### src/rtl/hog_pkg.sv
// hog_pkg: shared geometry, widths and FSM encoding for the HOG frame scheduler
package hog_pkg;
    localparam int HOG_ADDR_W    = 11;
    localparam int HOG_CELL_W    = 40;
    localparam int HOG_CELL_H    = 30;
    localparam int HOG_BIN_I     = 16;
    localparam int HOG_BIN_F     = 16;
    localparam int HOG_BIN_W     = 9 * (HOG_BIN_I + HOG_BIN_F);
    localparam int HOG_RD_LAT    = 1;
    localparam int HOG_DRAIN_MAX = 64;
    localparam int HOG_N         = HOG_CELL_W * HOG_CELL_H;
    localparam int HOG_BLK_N     = (HOG_CELL_W - 1) * (HOG_CELL_H - 1);

    typedef enum logic [1:0] {IDLE, ISSUE, DRAIN, DONE} state_t;

    // 2x2-cell blocks overlap by one cell, so a w x h grid yields (w-1)*(h-1) blocks
    function automatic int blk_n(input int w, input int h);
        return (w - 1) * (h - 1);
    endfunction
endpackage

### src/rtl/hog_fetch_pipe.sv
// hog_fetch_pipe: RD_LAT-deep delay line aligning {valid, address} with RAM read data
//   clk, rst (sync, active-low) | in_valid, in_addr: issued read | out_valid, out_addr: read data is valid now
module hog_fetch_pipe #(
    parameter int ADDR_W = 11,
    parameter int RD_LAT = 1
) (
    input  logic              clk,
    input  logic              rst,
    input  logic              in_valid,
    input  logic [ADDR_W-1:0] in_addr,
    output logic              out_valid,
    output logic [ADDR_W-1:0] out_addr
);
    logic [RD_LAT-1:0]             v_q, v_d;
    logic [RD_LAT-1:0][ADDR_W-1:0] a_q, a_d;

    always_comb begin
        v_d[0] = in_valid;
        a_d[0] = in_addr;
        for (int i = 1; i < RD_LAT; i++) begin
            v_d[i] = v_q[i-1];
            a_d[i] = a_q[i-1];
        end
    end

    always_ff @(posedge clk) begin
        if (!rst) begin
            v_q <= '0;
            a_q <= '0;
        end else begin
            v_q <= v_d;
            a_q <= a_d;
        end
    end

    assign out_valid = v_q[RD_LAT-1];
    assign out_addr  = a_q[RD_LAT-1];
endmodule

### src/rtl/hog_frame_scheduler.sv
// hog_frame_scheduler: fetches one frame of cell histograms in raster order into the HOG generator
//   clk, rst (sync, active-low); start/cells_ready: frame request; hold: suspends new fetches
//   ram_en/ram_addr/ram_data: histogram RAM read port; gen_valid_fw/gen_addr_fw: forward address (0 clears)
//   gen_valid/gen_address/gen_bin: cell histogram to generator; gen_o_valid: block returned
//   busy, frame_done (pulse), blk_cnt (blocks this frame), err (sticky drain timeout)
module hog_frame_scheduler
    import hog_pkg::*;
#(
    parameter int ADDR_W    = HOG_ADDR_W,
    parameter int CELL_W    = HOG_CELL_W,
    parameter int CELL_H    = HOG_CELL_H,
    parameter int BIN_W     = HOG_BIN_W,
    parameter int RD_LAT    = HOG_RD_LAT,
    parameter int DRAIN_MAX = HOG_DRAIN_MAX
) (
    input  logic              clk,
    input  logic              rst,
    input  logic              start,
    input  logic              cells_ready,
    input  logic              hold,
    output logic              ram_en,
    output logic [ADDR_W-1:0] ram_addr,
    input  logic [BIN_W-1:0]  ram_data,
    output logic              gen_valid_fw,
    output logic [ADDR_W-1:0] gen_addr_fw,
    output logic              gen_valid,
    output logic [ADDR_W-1:0] gen_address,
    output logic [BIN_W-1:0]  gen_bin,
    input  logic              gen_o_valid,
    output logic              busy,
    output logic              frame_done,
    output logic [ADDR_W-1:0] blk_cnt,
    output logic              err
);
    localparam int N     = CELL_W * CELL_H;
    localparam int BLK_N = blk_n(CELL_W, CELL_H);
    localparam int TW    = $clog2(DRAIN_MAX + 1);

    state_t            state_q, state_d;
    logic [ADDR_W-1:0] cnt_q, cnt_d, blk_cnt_q, blk_cnt_d;
    logic [TW-1:0]     tmr_q, tmr_d;
    logic              err_q, err_d, done_q, done_d;
    logic              accept, last, hit, tout, blk_inc, pipe_v;
    logic [ADDR_W-1:0] pipe_a;

    always_comb begin
        accept    = state_q == IDLE && start && cells_ready;
        // gated by rst so nothing is fetched in the cycle reset is asserted
        ram_en    = rst && state_q == ISSUE && !hold;
        last      = ram_en && cnt_q == ADDR_W'(N - 1);
        hit       = blk_cnt_q == ADDR_W'(BLK_N);
        tout      = tmr_q == TW'(DRAIN_MAX - 1);
        blk_inc   = gen_o_valid && (state_q == ISSUE || state_q == DRAIN) && blk_cnt_q != '1;
        state_d   = accept ? ISSUE :
                    (state_q == ISSUE && last) ? DRAIN :
                    (state_q == DRAIN && (hit || tout)) ? DONE :
                    state_q == DONE ? IDLE : state_q;
        cnt_d     = accept ? '0 : ram_en ? (last ? '0 : cnt_q + 1'b1) : cnt_q;
        tmr_d     = state_q == DRAIN ? tmr_q + 1'b1 : '0;
        blk_cnt_d = accept ? '0 : blk_inc ? blk_cnt_q + 1'b1 : blk_cnt_q;
        // a block count match wins over a simultaneous timeout
        err_d     = accept ? 1'b0 : (state_q == DRAIN && tout && !hit) ? 1'b1 : err_q;
        done_d    = state_q == DRAIN && (hit || tout);
    end

    always_ff @(posedge clk) begin
        if (!rst) begin
            state_q   <= IDLE;
            cnt_q     <= '0;
            tmr_q     <= '0;
            blk_cnt_q <= '0;
            err_q     <= 1'b0;
            done_q    <= 1'b0;
        end else begin
            state_q   <= state_d;
            cnt_q     <= cnt_d;
            tmr_q     <= tmr_d;
            blk_cnt_q <= blk_cnt_d;
            err_q     <= err_d;
            done_q    <= done_d;
        end
    end

    hog_fetch_pipe #(.ADDR_W(ADDR_W), .RD_LAT(RD_LAT)) u_pipe (
        .clk      (clk),
        .rst      (rst),
        .in_valid (ram_en),
        .in_addr  (ram_addr),
        .out_valid(pipe_v),
        .out_addr (pipe_a)
    );

    assign ram_addr     = cnt_q;
    assign gen_valid_fw = ram_en;
    assign gen_addr_fw  = ram_addr;
    assign gen_valid    = rst && pipe_v;
    assign gen_address  = pipe_a;
    assign gen_bin      = ram_data;
    assign busy         = state_q != IDLE;
    assign frame_done   = done_q;
    assign blk_cnt      = blk_cnt_q;
    assign err          = err_q;
endmodule

### config.mk
export PLATFORM = asap7
export DESIGN_NAME = hog_frame_scheduler
export DESIGN_NICKNAME = d
export VERILOG_FILES = /design/src/rtl/hog_pkg.sv /design/src/rtl/hog_fetch_pipe.sv /design/src/rtl/hog_frame_scheduler.sv
export SDC_FILE = /design/constraint.sdc
export NUM_CORES = 1
export LEC_CHECK = 0
export ABC_CLOCK_PERIOD_IN_PS = 530
export BUFFER_PORTS_ARGS = -buffer_cell BUFx2_ASAP7_75t_R
export CELL_PAD_IN_SITES_DETAIL_PLACEMENT = 0
export CELL_PAD_IN_SITES_GLOBAL_PLACEMENT = 1
export CORE_AREA = 1 1 20.9 21.1
export CORNER = BC
export DETAILED_ROUTE_END_ITERATION = 8
export DIE_AREA = 0 0 21.9 22.1
export PLACE_DENSITY_LB_ADDON = 0.1
export SYNTH_ARGS = -nofsm -noshare
export SYNTH_HDL_FRONTEND = slang
export SYNTH_HIERARCHICAL = 1
export SYNTH_MINIMUM_KEEP_SIZE = 0
export SYNTH_SLANG_ARGS = --single-unit
### constraint.sdc
# times in ps, capacitances in fF
create_clock -name clk -period 530 [get_ports clk]
set_clock_uncertainty 15 [all_clocks]
set_input_delay 53 -clock clk [delete_from_list [all_inputs] [get_ports clk]]
set_output_delay 53 -clock clk [all_outputs]
set_load 3 [all_outputs]
==> results.ini, run 1 <==
[outcome]
status=complete, no violations

[clock_tree]
clock_path_buffers=2
cts_buffers=5
cts_setup_buffers=0
cts.sinks=45
htreeDepth=2
ctsHoldBuffers=0
clkTransAtPathRegs_ps=21
clock_latency_ps=45
cts_resized=0
clock-root-buffer=BUFx4
cts_tree=done

[route]
finalWirelength_um=1283
antenna_left=0
via_per_inst=6.371
drc_errors=0
vias=2797
drt_iter0_drc=33
first_pass_iters=2
detail_route.wl_per_cell_um=2.923

[finish]
final_cell_count_no_fill=439
layout-drive-gt1-share_pct=39.18
antenna_cells=0
fillers=1529
area_growth_pct=-25.49
final_common_cell=BUFx2
layout.nets=584
layout_common_cells=55 x BUFx2, 45 x DFFHQNx1, 42 x INVx1

[setup_path]
cp.arrival_ps=198
timing.critical_path.fanout_max=9
path_delay_family=simple AND/OR/NAND/NOR gates
cp-start-kind=flip-flop
worstPathCellList=NAND2x1 > NOR2x1 > BUFx2
critPathMaxStageDelay_ps=58
cp_num_buf_inv=1
cp-end-kind=output port
rrSetupSlack_ps=291
worstPathRequired_ps=462
crit_path_top_delay_cell=DFFHQNx1
criticalPathCategory=flip-flop to output port

[global_route]
use_m2_pct=5.246
grt_use_total_pct=3.050
grt-ovfl-total=0
grtUsagem3_pct=4.022
use_m4_pct=2.026
grt_max_degree=25
grt_pass1_vias=2589
top_usage_layer=M2
grt_pass1_wl_um=1733

[placed_design]
placed_cells=431
port_buffers=55
hpwlAfterDp_um=1029
globalplace.congestion=0.4942

[synth]
syn_inst=535
synthAdderAreaFrac_pct=0
ys_warn_count=33
syn_nets=829
synth_xor_area_share_pct=2.791
post_synth.cell_area_avg_um2=0.09666
synth_compound_area_share_pct=6.343
yosysSeqAreaShare_pct=25.37
synthFlopType=DFFHQNx1
synth_comb_area_leader=buffers and inverters
ys_types=26
synthSimpleGateAreaFrac_pct=18.47
ys_async_sr_fraction_pct=0
syn_area_um2=51.72
synth_seq_cells=45

[flow_run]
maxCapViolCount=0

[floorplan]
start_util_pct=13.03
core_area_um2=397.0
die_w_um=21.90
die_y_um=22.10
rows=74
io_pins=632
die-area_um2=484.0

[sta]
setup-violations-final=0
hold_violations=0
fin_setup_tns_ps=0
fin_hold_ws_ps=23.61
fin_crit_sh_pct=50.22
maxSlewHeadroom_pct=54.29
rsz0062_at_grt=false
max_freq_mhz=3757
min_period_ps=266.2
slew_viol_final=0
worst_slew_pin_slew_ps=146.3

[worst_hold_path]
hold_path.class=flip-flop to flip-flop

[power]
total_power_mw=0.2304
p_per_area_nw_per_um2=5979
leakagePower_nw=22.96
ir_worst_vdd_v=0.001178

## sequential cells by signal (all words and copies together) (netlist names)
| register | flops |
|---|---|
| blk_cnt | 11 |
| gen_addr_fw | 11 |
| u_pipe/out_addr | 11 |
| tmr_q | 7 |
| state_q | 2 |
| err | 1 |
| frame_done | 1 |
| u_pipe/out_valid | 1 |
## cells in the mapped netlist, types with 10 or more instances
| master | instances | area share [%] |
|---|---|---|
| INVx1 | 42 | 3.6 |
| AO21x1 | 11 | 1.9 |
| AND2x2 | 28 | 4.7 |
| NAND2x1 | 10 | 1.7 |
| AND3x1 | 14 | 2.4 |
| DFFHQNx1 | 45 | 25 |
| OR3x1 | 14 | 2.4 |
| BUFx2 | 304 | 43 |
## per-stage QoR
| stage | util, % | instance area [um2] | setup WS (ps) |
|---|---|---|---|
| after floorplan | - | 51.72 | 330.1 |
| after global placement | 9.459 | 37.56 | 273.0 |
| after detailed placement | 9.459 | 37.56 | 274.8 |
| after CTS | 9.705 | 38.53 | 258.5 |
| after global routing | 9.705 | 38.53 | 248.5 |
| final | 9.705 | 38.53 | 263.8 |
## report_power, final
| group | internal [mW] | switching, mW |
|---|---|---|
| clock | 0.0445 | 0.0462 |
| sequential | 0.128 | 0.000856 |
| combinational | 0.00411 | 0.00705 |
## metal layers
layer	vias to the layer above	wire length, um
M7	-	11
M6	8	60
M5	134	237
M4	464	177
M3	140	389
M2	1167	406
M1	884	-
## final timing paths
check / cells past startpoint / to / start
setup / recovery: 3 / ram_en / state_q[1]
hold / removal: 1 / blk_cnt[10] / blk_cnt[10]
setup reg to reg: 3 / blk_cnt[9] / state_q[0]
hold reg to reg: 1 / blk_cnt[10] / blk_cnt[10]
## cell families after synthesis
group	count (synthesis)
AO/OA/AOI/OAI	30
flip-flops	45
AND/OR/NAND/NOR	102
buffers and inverters	349
XOR/XNOR	9
## worst reg2reg max path: stages, from the launching register on
cell	delay [ps]
DFFHQNx1	62
AND4x1	34
NOR2x1	50
OA211x2	76
## final cells by class
| class | count | area, um2 | area share, % |
|---|---|---|---|
| Clock buffer | 8 | 0.9769 | 2.535 |
| Inverter | 42 | 1.837 | 4.767 |
| Multi-Input combinational cell | 141 | 14.27 | 37.04 |
| Sequential cell | 45 | 13.12 | 34.05 |
| Tap cell | 148 | 4.316 | 11.20 |
| Timing Repair Buffer | 55 | 4.010 | 10.40 |
Note: power is estimated with default switching activity, not from simulation.
==> run 2, diff against run 1 <==
--- a/config.mk
+++ b/config.mk
@@ -5,14 +5,14 @@
 export SDC_FILE = /design/constraint.sdc
 export NUM_CORES = 1
 export LEC_CHECK = 0
-export ABC_CLOCK_PERIOD_IN_PS = 530
+export ABC_CLOCK_PERIOD_IN_PS = 230
 export BUFFER_PORTS_ARGS = -buffer_cell BUFx2_ASAP7_75t_R
 export CELL_PAD_IN_SITES_DETAIL_PLACEMENT = 0
 export CELL_PAD_IN_SITES_GLOBAL_PLACEMENT = 1
-export CORE_AREA = 1 1 20.9 21.1
+export CORE_AREA = 1 1 20.8 21
 export CORNER = BC
 export DETAILED_ROUTE_END_ITERATION = 8
-export DIE_AREA = 0 0 21.9 22.1
+export DIE_AREA = 0 0 21.8 22
 export PLACE_DENSITY_LB_ADDON = 0.1
 export SYNTH_ARGS = -nofsm -noshare
 export SYNTH_HDL_FRONTEND = slang
==> constraint.sdc (replaced) <==
# times in ps, capacitances in fF
create_clock -name clk -period 230 [get_ports clk]
set_clock_uncertainty 15 [all_clocks]
set_input_delay 23 -clock clk [delete_from_list [all_inputs] [get_ports clk]]
set_output_delay 23 -clock clk [all_outputs]
set_load 3 [all_outputs]
==> results.ini, run 2 (synthesized netlist as in run 1, its figures left out) <==
[power]
leakagePower_nw=23.55  ; was 22.96 nW
ir_worst_vdd_v=0.002528  ; was 0.001178 V
internal_power_mw=0.3699  ; was 0.1763 mW
p_per_area_nw_per_um2=12860  ; was 5979 nW/um2
p_sw_share_pct=26.15  ; was 23.46%
p_switching_mw=0.1310  ; was 0.05406 mW
pwr-share-clk_pct=35.1  ; was 39.4%
power.share.combinational_pct=5.9  ; was 4.9%
total_power_mw=0.5009  ; was 0.2304 mW
seqPwrFrac_pct=58.9  ; was 55.8%

[setup_path]
path_depth=3  ; unchanged
cp_num_buf_inv=1  ; unchanged
worstPathRequired_ps=192  ; was 462 ps
cp-start-kind=flip-flop  ; unchanged
cp.arrival_ps=177  ; was 198 ps
rrSetupSlack_ps=30  ; was 291 ps
crit_path_top_delay_cell=DFFHQNx1  ; unchanged
worstPathCellList=NAND2x1 > NOR2x1 > BUFx2  ; unchanged
endpoint=ram_en  ; unchanged
path_delay_family=simple AND/OR/NAND/NOR gates  ; unchanged
cp-end-kind=output port  ; unchanged
r2r-end=blk_cnt[9]  ; unchanged
rr_worst_depth=4  ; was 3
critPathMaxStageDelay_ps=46  ; was 58 ps
crit_start=state_q[1]  ; unchanged
rr_startpoint=blk_cnt[3]  ; was state_q[0]
criticalPathCategory=flip-flop to output port  ; unchanged
timing.critical_path.fanout_max=9  ; unchanged

[finish]
final_util_pct=9.997  ; was 9.705%
layout-drive-gt1-share_pct=40.80  ; was 39.18%
area_growth_pct=-24.70  ; was -25.49%
final_cell_count_no_fill=445  ; was 439
final_common_cell=BUFx2  ; unchanged
antenna_cells=0  ; unchanged
layout_common_cells=57 x BUFx2, 45 x DFFHQNx1, 42 x INVx1  ; was 55 x BUFx2, 45 x DFFHQNx1, 42 x INVx1
layout.nets=592  ; was 584

[floorplan]
io_pins=632  ; unchanged
die-area_um2=479.6  ; was 484.0 um2
core_area_um2=389.5  ; was 397.0 um2
die_w_um=21.80  ; was 21.90 um
die_y_um=22  ; was 22.10 um
rows=73  ; was 74
start_util_pct=13.28  ; was 13.03%

[route]
detail_route.wl_per_cell_um=2.809  ; was 2.923 um
vias=2854  ; was 2797
via_per_inst=6.413  ; was 6.371
drt_iter0_drc=59  ; was 33
first_pass_iters=4  ; was 2
drc_errors=0  ; unchanged
antenna_left=0  ; unchanged
finalWirelength_um=1250  ; was 1283 um

[sta]
hold_violations=0  ; unchanged
min_period_ps=215.3
slew_viol_final=0  ; unchanged
fin_setup_tns_ps=0  ; unchanged
maxSlewHeadroom_pct=81.42  ; was 54.29%
rsz0062_at_grt=false  ; unchanged
worst_slew_pin_slew_ps=59.46  ; was 146.3 ps
setup-violations-final=0  ; unchanged
fin_crit_sh_pct=93.60
max_freq_mhz=4645
setup_slack_ps=14.71  ; was 263.8 ps

[placed_design]
port_buffers=55  ; unchanged
globalplace.congestion=0.5017  ; was 0.4942
hpwlAfterDp_um=1016  ; was 1029 um
placed_cells=436  ; was 431
dp_slack_ps=24.82  ; was 274.8 ps

[clock_tree]
cts.sinks=45  ; unchanged
htreeDepth=2  ; unchanged
cts_resized=0  ; unchanged
clkTransAtPathRegs_ps=23  ; was 21 ps
cts_tree=done  ; unchanged
clock-root-buffer=BUFx4  ; unchanged
clock_latency_ps=46  ; was 45 ps
cts_buffers=5  ; unchanged
ctsHoldBuffers=1  ; was 0
cts_setup_buffers=0  ; unchanged
clock_path_buffers=2  ; unchanged

[global_route]
grt_max_degree=15  ; was 25
grt_use_total_pct=2.989  ; was 3.050%
grt_pass1_vias=2556  ; was 2589
grt_pass1_wl_um=1672  ; was 1733 um
grt-ovfl-total=0  ; unchanged

[worst_hold_path]
hold_path.class=primary input to flip-flop  ; was flip-flop to flip-flop

[outcome]
status=complete, no violations  ; unchanged

[flow_run]
maxCapViolCount=0  ; unchanged

## run 2: cell types whose count changed in the layout (fill, tap and decap cells not counted)
| cell | before | now |
|---|---|---|
| BUFx3 | 0 | 7 |
| BUFx2 | 55 | 57 |
| BUFx4f | 2 | 0 |
| BUFx12 | 1 | 0 |
| INVx3 | 0 | 1 |
| INVx5 | 0 | 1 |
## run 2: layout make-up
cell class,instances,area (um2)
clock inverter,2,0.1750
fill,1504,350.6
tap,146,4.257
sequential,45,13.12
timing repair buffer,63,4.695
multi-input combinational,141,14.27
clock buffer,6,0.5832
inverter,42,1.837
## run 2: per-stage QoR
| stage | hold slack, ps | area, um2 |
|---|---|---|
| finish | 0.9786 | 38.94 |
| global route | 2.097 | 38.94 |
| CTS | 1.634 | 38.94 |
| detailed placement | 23.74 | 38.11 |
| global placement | 24.33 | 38.11 |
| floorplan | 10.15 | 51.72 |
## run 2: tightest hold or removal path, stage by stage
cell and delay (ps):
BUFx2 15, BUFx3 20, AND2x2 17
## run 2: worst min-delay path by stage
stage | slack, ps | cells after the start | startpoint | to
after floorplan | 10 | 1 | rst | u_pipe/out_addr[9]
after detailed placement | 24 | 1 | blk_cnt[10] | blk_cnt[10]
after global placement | 24 | 1 | blk_cnt[10] | blk_cnt[10]
after CTS | 2 | 3 | rst | u_pipe/out_addr[9]
after global routing | 2 | 3 | rst | u_pipe/out_addr[9]
final | 1 | 3 | rst | u_pipe/out_addr[9]
## run 2: metal layers
| layer | wire length, um | global-route usage [%] | vias to the layer above |
|---|---|---|---|
| M1 | - | - | 900 |
| M2 | 393 | 4.957 | 1189 |
| M3 | 393 | 4.110 | 192 |
| M4 | 185 | 2.287 | 429 |
| M5 | 221 | 2.965 | 142 |
| M6 | 56 | 1.640 | 2 |
| M7 | 0 | 0 | - |
## run 2: power by group through the flow
stage	logic, mW	registers, mW	clock network [mW]
after floorplan	0.220	0.307	0
after global placement	0.0306	0.307	0
after detailed placement	0.0301	0.307	0
after CTS	0.0307	0.295	0.186
after global routing	0.0318	0.295	0.194
final	0.0296	0.295	0.176
==> run 3, diff against run 2 <==
--- a/config.mk
+++ b/config.mk
@@ -5,12 +5,13 @@
 export SDC_FILE = /design/constraint.sdc
 export NUM_CORES = 1
 export LEC_CHECK = 0
-export ABC_CLOCK_PERIOD_IN_PS = 230
+export ABC_CLOCK_PERIOD_IN_PS = 237
 export BUFFER_PORTS_ARGS = -buffer_cell BUFx2_ASAP7_75t_R
 export CELL_PAD_IN_SITES_DETAIL_PLACEMENT = 0
 export CELL_PAD_IN_SITES_GLOBAL_PLACEMENT = 1
 export CORE_AREA = 1 1 20.8 21
 export CORNER = BC
+export CTS_CLUSTER_DIAMETER = 20
 export DETAILED_ROUTE_END_ITERATION = 8
 export DIE_AREA = 0 0 21.8 22
 export PLACE_DENSITY_LB_ADDON = 0.1
==> constraint.sdc (replaced) <==
# times in ps, capacitances in fF
create_clock -name clk -period 237 [get_ports clk]
set_clock_uncertainty 15 [all_clocks]
set_input_delay 23.7 -clock clk [delete_from_list [all_inputs] [get_ports clk]]
set_output_delay 23.7 -clock clk [all_outputs]
set_load 3 [all_outputs]
==> results.ini, run 3 (synthesized netlist as in run 1, its figures left out) <==
[outcome]
status=complete, no violations  ; unchanged

[worst_hold_path]
hold_start=rst  ; unchanged
hold_path.class=primary input to flip-flop  ; unchanged
min_to=u_pipe/out_addr[9]  ; unchanged
min_path_cells=3  ; unchanged

[clock_tree]
clock-root-buffer=BUFx4  ; unchanged
cts_buffers=5  ; unchanged
clock_latency_ps=46  ; about the same
clock_path_buffers=2  ; unchanged
cts_tree=done  ; unchanged
cts.sinks=45  ; unchanged
htreeDepth=2  ; unchanged
clkTransAtPathRegs_ps=23  ; about the same

[power]
power.share.combinational_pct=4.9  ; was 5.9%
ir_worst_vdd_v=0.003357  ; was 0.002528 V
leakagePower_nw=24.07  ; was 23.55 nW
seqPwrFrac_pct=50.5  ; was 58.9%
pwr-share-clk_pct=44.5  ; was 35.1%
p_switching_mw=0.1317  ; was 0.1310 mW
p_per_area_nw_per_um2=14390  ; was 12860 nW/um2
internal_power_mw=0.4362  ; was 0.3699 mW
p_sw_share_pct=23.19  ; was 26.15%

[global_route]
grt_use_total_pct=2.987  ; was 2.989%
grt_pass1_vias=2587  ; was 2556
grt_pass1_wl_um=1681  ; was 1672 um
grt_max_degree=16  ; was 15
grt-ovfl-total=0  ; unchanged

[placed_design]
placed_cells=435  ; was 436
dp_slack_ps=26.37  ; was 24.82 ps
globalplace.congestion=0.5010  ; was 0.5017
hpwlAfterDp_um=1017  ; was 1016 um
port_buffers=55  ; unchanged

[sta]
rsz0062_at_grt=false  ; unchanged
hold_violations=0  ; unchanged
slew_viol_final=0  ; unchanged
setup-violations-final=0  ; unchanged
setup_slack_ps=13.24  ; was 14.71 ps
fin_crit_sh_pct=94.41
fin_setup_tns_ps=0  ; unchanged
maxSlewHeadroom_pct=81.43  ; was 81.42%
worst_slew_pin_slew_ps=59.41  ; was 59.46 ps
min_period_ps=223.8
max_freq_mhz=4469

[floorplan]
start_util_pct=13.28  ; unchanged
io_pins=632  ; unchanged
core_area_um2=389.5  ; unchanged
die-area_um2=479.6  ; unchanged
rows=73  ; unchanged
die_w_um=21.80  ; unchanged
die_y_um=22  ; unchanged

[flow_run]
maxCapViolCount=0  ; unchanged

[route]
via_per_inst=6.261  ; was 6.413
finalWirelength_um=1253  ; was 1250 um
antenna_left=0  ; unchanged
drc_errors=0  ; unchanged
drt_iter0_drc=35  ; was 59
first_pass_iters=4  ; unchanged
detail_route.wl_per_cell_um=2.822  ; was 2.809 um
vias=2780  ; was 2854

[finish]
final_cell_count_no_fill=444  ; was 445
fillers=1508  ; was 1504
layout.nets=591  ; was 592
layout-drive-gt1-share_pct=40.94  ; was 40.80%
layout_common_cells=56 x BUFx2, 45 x DFFHQNx1, 42 x INVx1  ; was 57 x BUFx2, 45 x DFFHQNx1, 42 x INVx1
area_growth_pct=-23.71  ; was -24.70%
antenna_cells=0  ; unchanged
final_common_cell=BUFx2  ; unchanged

[setup_path]
rr_worst_depth=4  ; unchanged
worstPathCellList=NAND2x2 > NOR2x1 > BUFx2  ; was NAND2x1 > NOR2x1 > BUFx2
cp-start-kind=flip-flop  ; unchanged
criticalPathCategory=flip-flop to output port  ; unchanged
critPathMaxStageDelay_ps=61  ; was 46 ps
timing.critical_path.fanout_max=9  ; unchanged
crit_path_top_delay_cell=DFFHQNx1  ; unchanged
cp_num_buf_inv=1  ; unchanged
cp.arrival_ps=185  ; was 177 ps
rrSetupSlack_ps=27  ; was 30 ps
path_delay_family=flip-flops  ; was simple AND/OR/NAND/NOR gates
worstPathRequired_ps=198  ; was 192 ps
rr_startpoint=state_q[1]  ; was blk_cnt[3]
cp-end-kind=output port  ; unchanged
crit_start=state_q[1]  ; unchanged
r2r-end=blk_cnt[9]  ; unchanged

-- run 3: cell count changes in the layout (fill, tap and decap cells not counted), sizes merged --
cell | previous run | this run
INV | 44 | 43
-- run 3: layout make-up --
| type | count | area, um2 | share of cell area, % |
|---|---|---|---|
| Tap cell | 146 | 4.257 | 10.79 |
| Timing Repair Buffer | 62 | 4.607 | 11.68 |
| Sequential cell | 45 | 13.12 | 33.26 |
| Inverter | 42 | 1.837 | 4.656 |
| Clock buffer | 7 | 1.181 | 2.993 |
| Multi-Input combinational cell | 141 | 14.33 | 36.33 |
| Clock inverter | 1 | 0.1166 | 0.2956 |
-- run 3: how the worst max path moves through the flow --
stage,to,slack (ps),cells after the start
floorplan,blk_cnt[9],40,4
global placement,blk_cnt[9],26,4
detailed placement,blk_cnt[9],26,4
CTS,ram_en,9,3
global route,gen_valid_fw,0.4,3
finish,ram_en,13,3
-- run 3: tightest hold or removal path: cells and delay by family --
family                 cells  cell delay, ps
buffers and inverters      2              37
and+or+nand+nor            1              16
-- run 3: power by group through the flow --
stage | clock (mW) | sequential (mW) | combinational [mW]
2_1_floorplan | 0 | 0.298 | 0.213
3_3_place_gp | 0 | 0.299 | 0.0290
3_5_place_dp | 0 | 0.299 | 0.0286
4_1_cts | 0.263 | 0.287 | 0.0293
5_1_grt | 0.273 | 0.287 | 0.0305
6_report | 0.253 | 0.287 | 0.0281
-- run 3: through the flow --
stage	util, %	power [mW]	hold WS (ps)	area, um2
final	10.13	0.5679	2.941	39.45
after global routing	10.13	0.5904	2.654	39.45
after CTS	10.13	0.5795	2.868	39.45
after detailed placement	9.761	0.3273	23.96	38.02
after global placement	9.761	0.3277	24.01	38.02
after floorplan	-	0.5112	10.85	51.72
-- run 3: metal layers --
metal,up-vias,routed length [um],global-route usage [%]
M6,2,56,1.640
M7,-,0,0
M2,1144,398,5.075
M3,153,393,4.098
M4,441,186,2.295
M1,898,-,-
M5,142,218,2.821
-- run 3: timing repair --
item | CTS | global route
setup endpoints to repair | 2 | 0
hold buffers | 1 | 0
setup buffers | 0 | 0
hold endpoints to repair | 2 | 0
resized for setup | 1 | 0
